**config.mk**
```make
export PLATFORM = ihp-sg13g2
export DESIGN_NAME = sdes_core
export DESIGN_NICKNAME = d
export VERILOG_FILES = /design/src/rtl/sdes_core.sv
export SDC_FILE = /design/constraint.sdc
export NUM_CORES = 1
export LEC_CHECK = 0
export BUFFER_PORTS_ARGS = -buffer_cell sg13g2_buf_4
export CAP_MARGIN = 10
export CORE_MARGIN = 20
export CORE_UTILIZATION = 40
export DETAILED_ROUTE_END_ITERATION = 10
export PLACE_DENSITY = 0.61
export SYNTH_ARGS = -nofsm -noshare
export SYNTH_HDL_FRONTEND = slang
export SYNTH_SLANG_ARGS = --single-unit
```
**constraint.sdc**
```tcl
create_clock -name clk -period 1.3 [get_ports clk]
set_input_delay 0 -clock clk [delete_from_list [all_inputs] [get_ports clk]]
set_output_delay 0 -clock clk [all_outputs]
set_load 0.02 [all_outputs]
```
**src/rtl/sdes_core.sv**
```systemverilog
// sdes_core: clocked Simplified-DES encryption of an 8-bit nonce under a
// 10-bit key. One request at a time, three cycles per result, with a
// single-cycle out_valid pulse when rn is updated.
//
// state  | meaning
// IDLE   | waiting for a request; in_ready high
// ROUND1 | first Feistel round with K1, followed by the half swap
// ROUND2 | second round with K2 and the final permutation into rn
module sdes_core (
  input  logic       clk,
  input  logic       rst,
  input  logic       in_valid,
  input  logic [7:0] nonce,
  input  logic [9:0] key,
  output logic       in_ready,
  output logic [7:0] rn,
  output logic       out_valid
);

  typedef enum logic [1:0] {IDLE, ROUND1, ROUND2} state_t;

  // S-box contents packed row-major, entry (row*4+col) at the MSB end first
  localparam logic [31:0] S0_TBL = 32'h4EE4_27DE;
  localparam logic [31:0] S1_TBL = 32'h1B87_C493;

  state_t     state, state_nxt;
  logic [7:0] lr;
  logic [7:0] k1, k2;
  logic       load, do_r1, do_r2;

  logic [9:0] p10_key;
  logic [4:0] l1, r1, l3, r3;
  logic [7:0] k1_nxt, k2_nxt;

  function automatic logic [7:0] p8(input logic [9:0] x);
    p8 = {x[4], x[7], x[3], x[6], x[2], x[5], x[0], x[1]};
  endfunction

  function automatic logic [7:0] ip(input logic [7:0] b);
    ip = {b[6], b[2], b[5], b[7], b[4], b[0], b[3], b[1]};
  endfunction

  function automatic logic [7:0] ip_inv(input logic [7:0] b);
    ip_inv = {b[4], b[7], b[5], b[3], b[1], b[6], b[0], b[2]};
  endfunction

  function automatic logic [1:0] sbox(input logic [31:0] tbl, input logic [3:0] x);
    logic [3:0] idx;
    idx  = {x[3], x[0], x[2], x[1]};
    sbox = tbl[5'd30 - {idx, 1'b0} +: 2];
  endfunction

  function automatic logic [3:0] f_round(input logic [3:0] r, input logic [7:0] sk);
    logic [7:0] t;
    logic [3:0] y;
    t       = {r[0], r[3], r[2], r[1], r[2], r[1], r[0], r[3]} ^ sk;
    y       = {sbox(S0_TBL, t[7:4]), sbox(S1_TBL, t[3:0])};
    f_round = {y[2], y[0], y[1], y[3]};
  endfunction

  function automatic logic [7:0] fk(input logic [7:0] x, input logic [7:0] sk);
    fk = {x[7:4] ^ f_round(x[3:0], sk), x[3:0]};
  endfunction

  // Key schedule from the live key input; only used at acceptance
  always_comb begin
    p10_key = {key[7], key[5], key[8], key[3], key[6],
               key[0], key[9], key[1], key[2], key[4]};
    l1      = {p10_key[8:5], p10_key[9]};
    r1      = {p10_key[3:0], p10_key[4]};
    l3      = {l1[2:0], l1[4:3]};
    r3      = {r1[2:0], r1[4:3]};
    k1_nxt  = p8({l1, r1});
    k2_nxt  = p8({l3, r3});
  end

  // State register
  always_ff @(posedge clk or posedge rst) begin
    if (rst) state <= IDLE;
    else     state <= state_nxt;
  end

  // Next-state logic
  always_comb begin
    state_nxt = state;
    case (state)
      IDLE:    if (in_valid) state_nxt = ROUND1;
      ROUND1:  state_nxt = ROUND2;
      ROUND2:  state_nxt = IDLE;
      default: state_nxt = IDLE;
    endcase
  end

  // Decoded controls for the datapath
  always_comb begin
    in_ready = 1'b0;
    load     = 1'b0;
    do_r1    = 1'b0;
    do_r2    = 1'b0;
    case (state)
      IDLE: begin
        in_ready = 1'b1;
        load     = in_valid;
      end
      ROUND1:  do_r1 = 1'b1;
      ROUND2:  do_r2 = 1'b1;
      default: ;
    endcase
  end

  // Working block and round keys, captured at acceptance so input changes
  // while busy cannot disturb the in-flight result
  always_ff @(posedge clk or posedge rst) begin
    if (rst) begin
      lr <= 8'h00;
      k1 <= 8'h00;
      k2 <= 8'h00;
    end else if (load) begin
      lr <= ip(nonce);
      k1 <= k1_nxt;
      k2 <= k2_nxt;
    end else if (do_r1) begin
      lr <= {fk(lr, k1)[3:0], fk(lr, k1)[7:4]};
    end
  end

  // Result register and completion pulse
  always_ff @(posedge clk or posedge rst) begin
    if (rst) begin
      rn        <= 8'h00;
      out_valid <= 1'b0;
    end else begin
      out_valid <= do_r2;
      if (do_r2) rn <= ip_inv(fk(lr, k2));
    end
  end

endmodule

```
==> results of run 1 <==
-- registers in the layout (all words and copies together), names as in the netlist --
signal and flops:
lr 8, rn 8, k1 7, k2 3, state 2, out_valid 1
-- logic make-up (layout without fill, tap and decap cells) --
logic type / count (synthesis) / count (layout) / synth area share
flops: 29 / 29 / 0.490
mux: 18 / 18 / 0.113
simple gates: 33 / 33 / 0.0976
compound gates: 22 / 22 / 0.0787
xor+xnor: 34 / 34 / 0.170
buf+inv: 10 / 76 / 0.0507
-- power by group through the flow --
stage / combinational, mW / sequential, mW / clock (mW)
after CTS: 1.69 / 1.87 / 0.491
after detailed placement: 1.66 / 1.88 / 0
after global routing: 1.84 / 1.90 / 0.524
after floorplan: 1.37 / 1.83 / 0
after global placement: 1.60 / 1.87 / 0
final: 1.70 / 1.86 / 0.474
-- cells in the final DEF, fill, tap and decap left out --
| cell | count |
|---|---|
| nand2b_1 | 2 |
| nand2_1 | 12 |
| inv_2 | 1 |
| inv_1 | 6 |
| nand3_1 | 4 |
| nand4_1 | 4 |
| mux2_1 | 17 |
| mux2_2 | 1 |
| nand2_2 | 1 |
| nor2b_1 | 2 |
| a22oi_1 | 10 |
| a221oi_1 | 2 |
| buf_2 | 1 |
| buf_1 | 12 |
| nor2_1 | 6 |
| xor2_1 | 12 |
| nand3b_1 | 2 |
| o21ai_1 | 10 |
| dlygate4sd3_1 | 17 |
| buf_4 | 39 |
| dfrbpq_1 | 29 |
| xnor2_1 | 22 |
-- synthesized netlist by cell type --
| library cell | n | area [um^2] |
|---|---|---|
| a221oi_1 | 2 | 29.0 |
| a22oi_1 | 10 | 108 |
| buf_1 | 1 | 7.26 |
| buf_16 | 1 | 45.4 |
| buf_2 | 1 | 9.07 |
| buf_4 | 1 | 14.5 |
| buf_8 | 2 | 47.2 |
| dfrbpq_1 | 29 | 1420 |
| inv_1 | 3 | 16.3 |
| inv_2 | 1 | 7.26 |
| mux2_1 | 17 | 308 |
| mux2_2 | 1 | 20.0 |
| nand2_1 | 12 | 87.1 |
| nand2_2 | 1 | 10.9 |
| nand2b_1 | 2 | 18.1 |
| nand3_1 | 4 | 36.3 |
| nand3b_1 | 2 | 25.4 |
| nand4_1 | 4 | 43.5 |
| nor2_1 | 6 | 43.5 |
| nor2b_1 | 2 | 18.1 |
| o21ai_1 | 10 | 90.7 |
| xnor2_1 | 22 | 319 |
| xor2_1 | 12 | 174 |
-- worst reg2reg max path: stages, from the launching register on --
cell and delay [ns]:
dfrbpq_1 0.26, buf_2 0.15, xor2_1 0.18, nand4_1 0.17
nand4_1 0.10, xor2_1 0.12, o21ai_1 0.07
-- cell type report --
class | instances | area [um^2]
clock inverters | 3 | 16.3
fillers | 367 | 3010
flip-flops and latches | 29 | 1420
multi-input cells | 107 | 1330
inverters | 4 | 23.6
repair buffers | 60 | 809
clock buffers | 9 | 131
-- metal layers --
metal   share of wire  routed length [um]  track usage
Metal3           0.46                2530       0.0817
Metal5              0                   0            0
Metal4          0.011                  61            0
Metal2           0.53                2940        0.128
-- how the worst max path moves through the flow --
stage	from	end	slack [ns]
floorplan	state[1]	k1[2]	0.27
global placement	lr[2]	lr[2]	0.17
detailed placement	lr[2]	lr[2]	0.15
CTS	lr[2]	lr[2]	0.13
global route	lr[2]	lr[1]	0.06
finish	lr[1]	rn[7]	0.13
-- what timing repair did --
| action | 4_1_cts | 5_1_grt |
|---|---|---|
| endpoints found under the hold margin | 17 | 0 |
| gates resized for setup | 0 | 0 |
| setup endpoints to repair | 0 | 0 |
| hold buffers | 17 | 0 |
==> run summary, run 1 <==
Outcome: finished, final reports clean
FF-to-FF path depth: 6
Die ar.: 15700 um^2
Syn avg cell area: 19.9 um^2
Min Tclk post-route: 1.17 ns
Syn nets: 167
Worst Path Arrival: 1.26 ns
Initial Util: 0.430
Clk slew on worst S/H paths: 0.04 ns
Total power: 4.04 mW
Clock latency at the later pin of the worst-skew pair: 0.22 ns
Worst setup EP type: flop
Cell family with most CP delay: XOR/XNOR gates
CP max-delay cell: dfrbpq_1
Post-Syn Instances: 146
Vias in the first global route: 1340
Largest net degree at the start of global routing: 9
Yosys warns: 1
Logic pwr share: 0.421
Final hold violations: 0
Antenna violations before repair: 0
Crit path max fanout: 6
Post-DP HPWL: 4280 um
Post-Route Utilization: 0.554
TAP cells: 0
Setup Buffers After CTS: 0
N_diodes: 0
Worst Path Class, Setup: flop to flop
Yosys cell types: 23
Worst Hold Path EP: lr[0]
Worst setup margin: 0.132 ns
Die H: 125 um
Sequential area share after synthesis: 0.490
CTS tree: built
Clock Skews: 0.00525 ns
Synth Register Bits: 29
Routed WL: 5530 um
Core area: 6740 um^2
Area growth syn-to-layout: 28.7%
Setup TNS: 0 ns
Total GRT Usage: 0.0509
Fmax: 856 MHz
Pwr Density: 1080 nW/um^2
Reg2reg start: lr[1]
DR vias: 1256
Placed inst area: 3310 um^2
Final period util: 0.899
FF-to-FF End: rn[7]
RSZ-0062 raised after global routing: no
Worst min path class: input port to flop
Pre-Repair DR Iteration Count: 4
Setup WS pre-CTS: 0.151 ns
Sw Ratio: 0.310
Num rows: 21
Int Power: 2.79 mW
Root buffer cell: buf_4
Hold path startpoint: nonce[1]
WHS Path Cells: 3
Finished Layout Cells: 212
Max-slew headroom: 0.867
DP Cell Count: 183
Detail Route Antenna Nets: 0
DRC: 0
Crit. path cell count: 6
Share of cells above drive strength 1: 0.203
Seq pwr share: 0.461
First-pass GRT wire length: 8590 um
Gr ovfl total: 0
Final slew viol count: 0
Actual slew at the worst max-slew pin: 0.333 ns
Buf/Inv on CP: 1
Synth Cell Area: 2900 um^2
Max-fanout violation count: 0
PortBufs: 30
Final Wtd Congestion: 0.492
WHS: 0.0132 ns
Longest Clk Path Bufs: 2
# Max-Cap Violations: 0
Fin area: 3730 um^2
Die Span X: 125 um
TritonCTS Sinks: 29
Switching power total: 1.25 mW
Avg Vias per Cell: 5.92
CP peak stage delay: 0.26 ns
R2R Setup Slk: 0.13 ns
Clock power frac: 0.117
Htree depth: 3
Leak Pwr: 217 nW
Startpoint Class: flop
1st-iter DRT viols: 24
Final net count: 232
Setup Viol. Count Final: 0
Worst vdd ir: 0.00822 V
Top-level I/O count: 31
Num CTS Buffers: 9
WP data required: 1.39 ns
Crit path cell chain: buf_2 -> xor2_1 -> nand4_1 -> nand4_1 -> xor2_1 -> o21ai_1
Wire per inst: 26.1 um
(Power assumes the default switching activity.)
==> run 2, diff against run 1 <==
- CORE_UTILIZATION: 40 -> 56
- PLACE_DENSITY: 0.61 -> 0.81
- clock period: 1.3 -> 1.19 ns (I/O delays scaled with it)
==> run summary, run 2 (same netlist as run 1, synthesis figures left out) <==
Total GRT Usage: 0.0645 (+0.0136)
Die ar.: 12500 um^2 (-20%)
Worst min path class: input port to flop
Final hold violations: 0 (unchanged)
Clock Skews: 0.00792 ns (+0.00267 ns)
Crit path cell chain: xnor2_1 -> buf_1 -> nor2_1 -> a221oi_1 -> xnor2_1 -> o21ai_1
Reg2reg start: lr[1]
Pwr Density: 1190 nW/um^2 (+10%)
Root buffer cell: buf_4
Fmax: 900 MHz (+5.1%)
Outcome: finished, final reports clean
Pre-Repair DR Iteration Count: 4 (unchanged)
Htree depth: 3 (unchanged)
Die Span X: 112 um (-11%)
Num rows: 18 (-14%)
CP max-delay cell: dfrbpq_2
Antenna violations before repair: 0 (unchanged)
RSZ-0062 raised after global routing: no
Worst Path Arrival: 1.19 ns (-0.07 ns)
Worst setup EP type: flop
Setup Viol. Count Final: 0 (unchanged)
1st-iter DRT viols: 55 (+130%)
Buf/Inv on CP: 1 (unchanged)
WP data required: 1.27 ns (-0.12 ns)
Longest Clk Path Bufs: 2 (unchanged)
DR vias: 1264 (+0.64%)
CP peak stage delay: 0.24 ns (-0.02 ns)
Critical Path Source: lr[1]
Startpoint Class: flop
Max-slew headroom: 0.911 (+0.0442)
DRC: 0 (unchanged)
Routed wl Metal4: 214 um (+250%)
Cell family with most CP delay: compound AO/OA/AOI/OAI gates
Final Wtd Congestion: 0.495 (+0.59%)
CP dominant cell by count: xnor2_1
Core area: 4870 um^2 (-28%)
Worst vdd ir: 0.0126 V (+53%)
Total power: 4.49 mW (+11%)
Clk slew on worst S/H paths: 0.04 ns (about the same)
CTS tree: built
Actual slew at the worst max-slew pin: 0.223 ns (-0.111 ns)
Leak Pwr: 104 nW (-52%)
Filler Cell Count: 194 (-47%)
Max-fanout violation count: 0 (unchanged)
Commonest cells after routing, fill and taps aside: buf_4, dfrbpq_1, xnor2_1
Most common cell after layout, fill and taps aside: buf_4
Vias in the first global route: 1304 (-2.7%)
Hold path startpoint: nonce[0]
Share of cells above drive strength 1: 0.228 (+0.0251)
Wire per inst: 25.1 um (-3.7%)
# Max-Cap Violations: 0 (unchanged)
Area growth syn-to-layout: 29.7%
Die H: 112 um (-11%)
Largest registers: lr x8, rn x8, k1 x7
Gr ovfl total: 0 (unchanged)
Crit path max fanout: 6 (unchanged)
Avg Vias per Cell: 5.88 (-0.77%)
Num CTS Buffers: 9 (unchanged)
Post-DP HPWL: 4170 um (-2.4%)
Routed WL: 5410 um (-2.3%)
Largest net degree at the start of global routing: 9 (unchanged)
Min Tclk post-route: 1.11 ns (-0.0572 ns)
Routed wl Metal3: 2210 um (-13%)
PortBufs: 30 (unchanged)
Worst Path Class, Setup: flop to flop
Metal2 Wirelength: 2980 um (+1.3%)
Top-level I/O count: 31 (unchanged)
Final net count: 235 (+1.3%)
Final period util: 0.934 (+0.0350)
WHS: 0.0225 ns (+0.00934 ns)
Clock latency at the later pin of the worst-skew pair: 0.22 ns (about the same)
Final slew viol count: 0 (unchanged)
N_diodes: 0 (unchanged)
Initial Util: 0.596 (+0.166)
Detail Route Antenna Nets: 0 (unchanged)
TritonCTS Sinks: 29 (unchanged)
First-pass GRT wire length: 8600 um (about the same)
TAP cells: 0 (unchanged)
## run 2: cell types whose count changed in the layout (fill, tap and decap cells not counted)
cell           before  now
buf_1              12   14
buf_2               1    3
buf_8               0    1
dfrbpq_1           29   26
dfrbpq_2            0    3
dlygate4sd3_1      17   15
## run 2: worst paths after layout
kind                          to  slack (ns)  cells after the start
hold / removal             lr[2]        0.02                      3
min in group asynchronous  rn[6]        0.16                      2
max in group asynchronous  rn[2]        0.72                      4
hold reg to reg            rn[5]        0.29                      2
setup reg to reg           lr[1]        0.08                      6
setup / recovery           lr[1]        0.08                      6
## run 2: metrics by stage
step                      setup TNS (ns)  instance area [um^2]  setup WS, ns  instances   util
after detailed placement        -0.00957                  3330      -0.00957        184  0.685
after CTS                              0                  3750        0.0260        214  0.771
after global placement                 0                  3330         0.102        184  0.685
after global routing                   0                  3760        0.0121        215  0.773
final                                  0                  3760        0.0789        215  0.773
after floorplan                        0                  2900         0.160        146      -
## run 2: layer usage
| layer | part of all wire | vias up | GRT usage |
|---|---|---|---|
| Metal1 | - | 668 | - |
| Metal2 | 0.55 | 556 | 0.173 |
| Metal3 | 0.41 | 40 | 0.0941 |
| Metal4 | 0.040 | 0 | 0.00195 |
| Metal5 | 0 | - | 0 |
## run 2: worst reg2reg max path, delay by kind of cell, from the launching register on
kind	cells	stage delay, ns
buffers and inverters	1	0.13
AO/OA/AOI/OAI	2	0.29
XOR/XNOR	2	0.27
flip-flops	1	0.24
AND/OR/NAND/NOR	1	0.04
## run 2: where the power goes
group          switching (mW)  internal (mW)  total, mW
sequential              0.254           1.79       2.04
combinational           0.905           1.02       1.92
clock                   0.237          0.283      0.520
## run 2: what timing repair did
action                                  CTS  global route
cloned                                    0             0
pin swaps                                 2             3
setup buffers                             3             1
hold endpoints to repair                 15             0
hold buffers                             15             0
resized for setup                         1             2
endpoints found under the setup margin    2             4
## run 2: layout make-up
type | instances | area, um^2 | share of cell area
inverter | 4 | 23.6 | 0.00627
multi-input combinational | 107 | 1330 | 0.354
clock inverter | 3 | 16.3 | 0.00434
sequential | 29 | 1430 | 0.379
timing repair buffer | 63 | 833 | 0.221
clock buffer | 9 | 131 | 0.0347
==> run 3, diff against run 2 <==
- CTS_BUF_LIST: default -> sg13g2_buf_16
==> run summary, run 3 (same netlist as run 1, synthesis figures left out) <==
Pre-Repair DR Iteration Count: 4 (unchanged)
Clock Skews: 0.00216 ns (-0.00576 ns)
Initial Util: 0.596 (unchanged)
Final period util: 0.981 (+0.0472)
Worst setup margin: 0.0227 ns (-0.0562 ns)
Fin area: 3810 um^2 (+1.3%)
TritonCTS Sinks: 29 (unchanged)
Clock latency at the later pin of the worst-skew pair: 0.16 ns (-0.06 ns)
TAP cells: 0 (unchanged)
Num CTS Buffers: 9 (unchanged)
Leak Pwr: 104 nW (+0.54%)
Detail Route Antenna Nets: 0 (unchanged)
Die H: 112 um (unchanged)
Die Span X: 112 um (unchanged)
N_diodes: 0 (unchanged)
Pwr Density: 1440 nW/um^2 (+21%)
Antenna violations before repair: 0 (unchanged)
Worst Path Class, Setup: flop to flop
DRC: 0 (unchanged)
Final net count: 222 (-5.5%)
Longest Clk Path Bufs: 2 (unchanged)
Hold_buf cts: 0 (-15)
Placed inst area: 3330 um^2 (unchanged)
Clk slew on worst S/H paths: 0.02 ns (-0.02 ns)
Routed WL: 5580 um (+3.1%)
Final hold violations: 0 (unchanged)
Num rows: 18 (unchanged)
1st-iter DRT viols: 65 (+18%)
Crit path max fanout: 7 (+1)
First-pass GRT wire length: 8710 um (+1.3%)
Root buffer cell: buf_16
Outcome: finished, final reports clean
Avg Vias per Cell: 6.20 (+5.5%)
Actual slew at the worst max-slew pin: 0.221 ns (-0.00153 ns)
Fmax: 857 MHz (-4.8%)
Largest registers: lr x8, rn x8, k1 x7
DP Cell Count: 184 (unchanged)
Worst vdd ir: 0.0146 V (+15%)
Top-level I/O count: 31 (unchanged)
Largest net degree at the start of global routing: 9 (unchanged)
Max-fanout violation count: 0 (unchanged)
Most common cell after layout, fill and taps aside: buf_4
Die ar.: 12500 um^2 (unchanged)
Min Tclk post-route: 1.17 ns (+0.0562 ns)
Post-DP HPWL: 4170 um (unchanged)
DR vias: 1253 (-0.87%)
Vias in the first global route: 1252 (-4.0%)
Final slew viol count: 0 (unchanged)
CTS tree: built
Startpoint Class: flop
Commonest cells after routing, fill and taps aside: buf_4, dfrbpq_1, xnor2_1
Final Wtd Congestion: 0.495 (unchanged)
WHS: 0.0365 ns (+0.0140 ns)
Setup Viol. Count Final: 0 (unchanged)
Worst min path class: input port to flop
# Max-Cap Violations: 0 (unchanged)
Wire per inst: 27.6 um (+9.8%)
Total GRT Usage: 0.0662 (+0.00167)
Core area: 4870 um^2 (unchanged)
RSZ-0062 raised after global routing: yes
Htree depth: 3 (unchanged)
PortBufs: 30 (unchanged)
Setup WS pre-CTS: -0.00957 ns (unchanged)
Area growth syn-to-layout: 31.4%
Max-slew headroom: 0.912 (about the same)
WP data required: 1.22 ns (-0.05 ns)
Setup TNS: 0 ns (unchanged)
Worst Path Arrival: 1.20 ns (about the same)
Share of cells above drive strength 1: 0.248 (+0.0196)
Finished Layout Cells: 202 (-6.0%)
Worst setup EP type: flop
Gr ovfl total: 0 (unchanged)
## run 3: through the flow
stage	total power, mW	utilization
floorplan	3.49	-
global placement	3.75	0.685
detailed placement	3.88	0.685
CTS	5.42	0.777
global route	5.73	0.783
finish	5.50	0.783
## run 3: area by class of cell
type	count	area [um^2]
clock buffer	9	408
clock inverter	3	16.3
fill	185	1050
inverter	4	23.6
multi-input combinational	107	1330
sequential	29	1430
timing repair buffer	50	604
## run 3: final timing paths
kind / slack (ns) / cells after the start / end / startpoint
setup reg to reg: 0.02 / 5 / rn[5] / lr[3]
min in group asynchronous: 0.21 / 2 / lr[7] / rst
setup / recovery: 0.02 / 5 / rn[5] / lr[3]
hold reg to reg: 0.28 / 2 / rn[5] / rn[5]
hold / removal: 0.04 / 2 / k1[2] / key[7]
max in group asynchronous: 0.66 / 4 / rn[2] / rst
## run 3: worst max-delay path, cell delays in order, from the launching register on
cell,delay [ns]
dfrbpq_1,0.30
xnor2_1,0.24
nor2_1,0.10
a221oi_1,0.19
xnor2_1,0.14
o21ai_1,0.07
## run 3: power breakdown
| group | internal (mW) | switching, mW |
|---|---|---|
| combinational | 1.01 | 0.953 |
| sequential | 1.80 | 0.259 |
| clock | 1.10 | 0.377 |
| total | 3.91 | 1.59 |
## run 3: per-layer routing
layer	track usage	vias to the layer above	share of wire	routed length, um
Metal2	0.181	575	0.55	3060
Metal5	0	-	0	0
Metal3	0.0956	37	0.42	2350
Metal1	-	641	-	-
Metal4	0	0	0.029	164
## run 3: what timing repair did
action,in CTS,in global routing
setup buffers,3,3
setup endpoints to repair,1,4
pin swaps,2,5
gates resized for setup,0,3
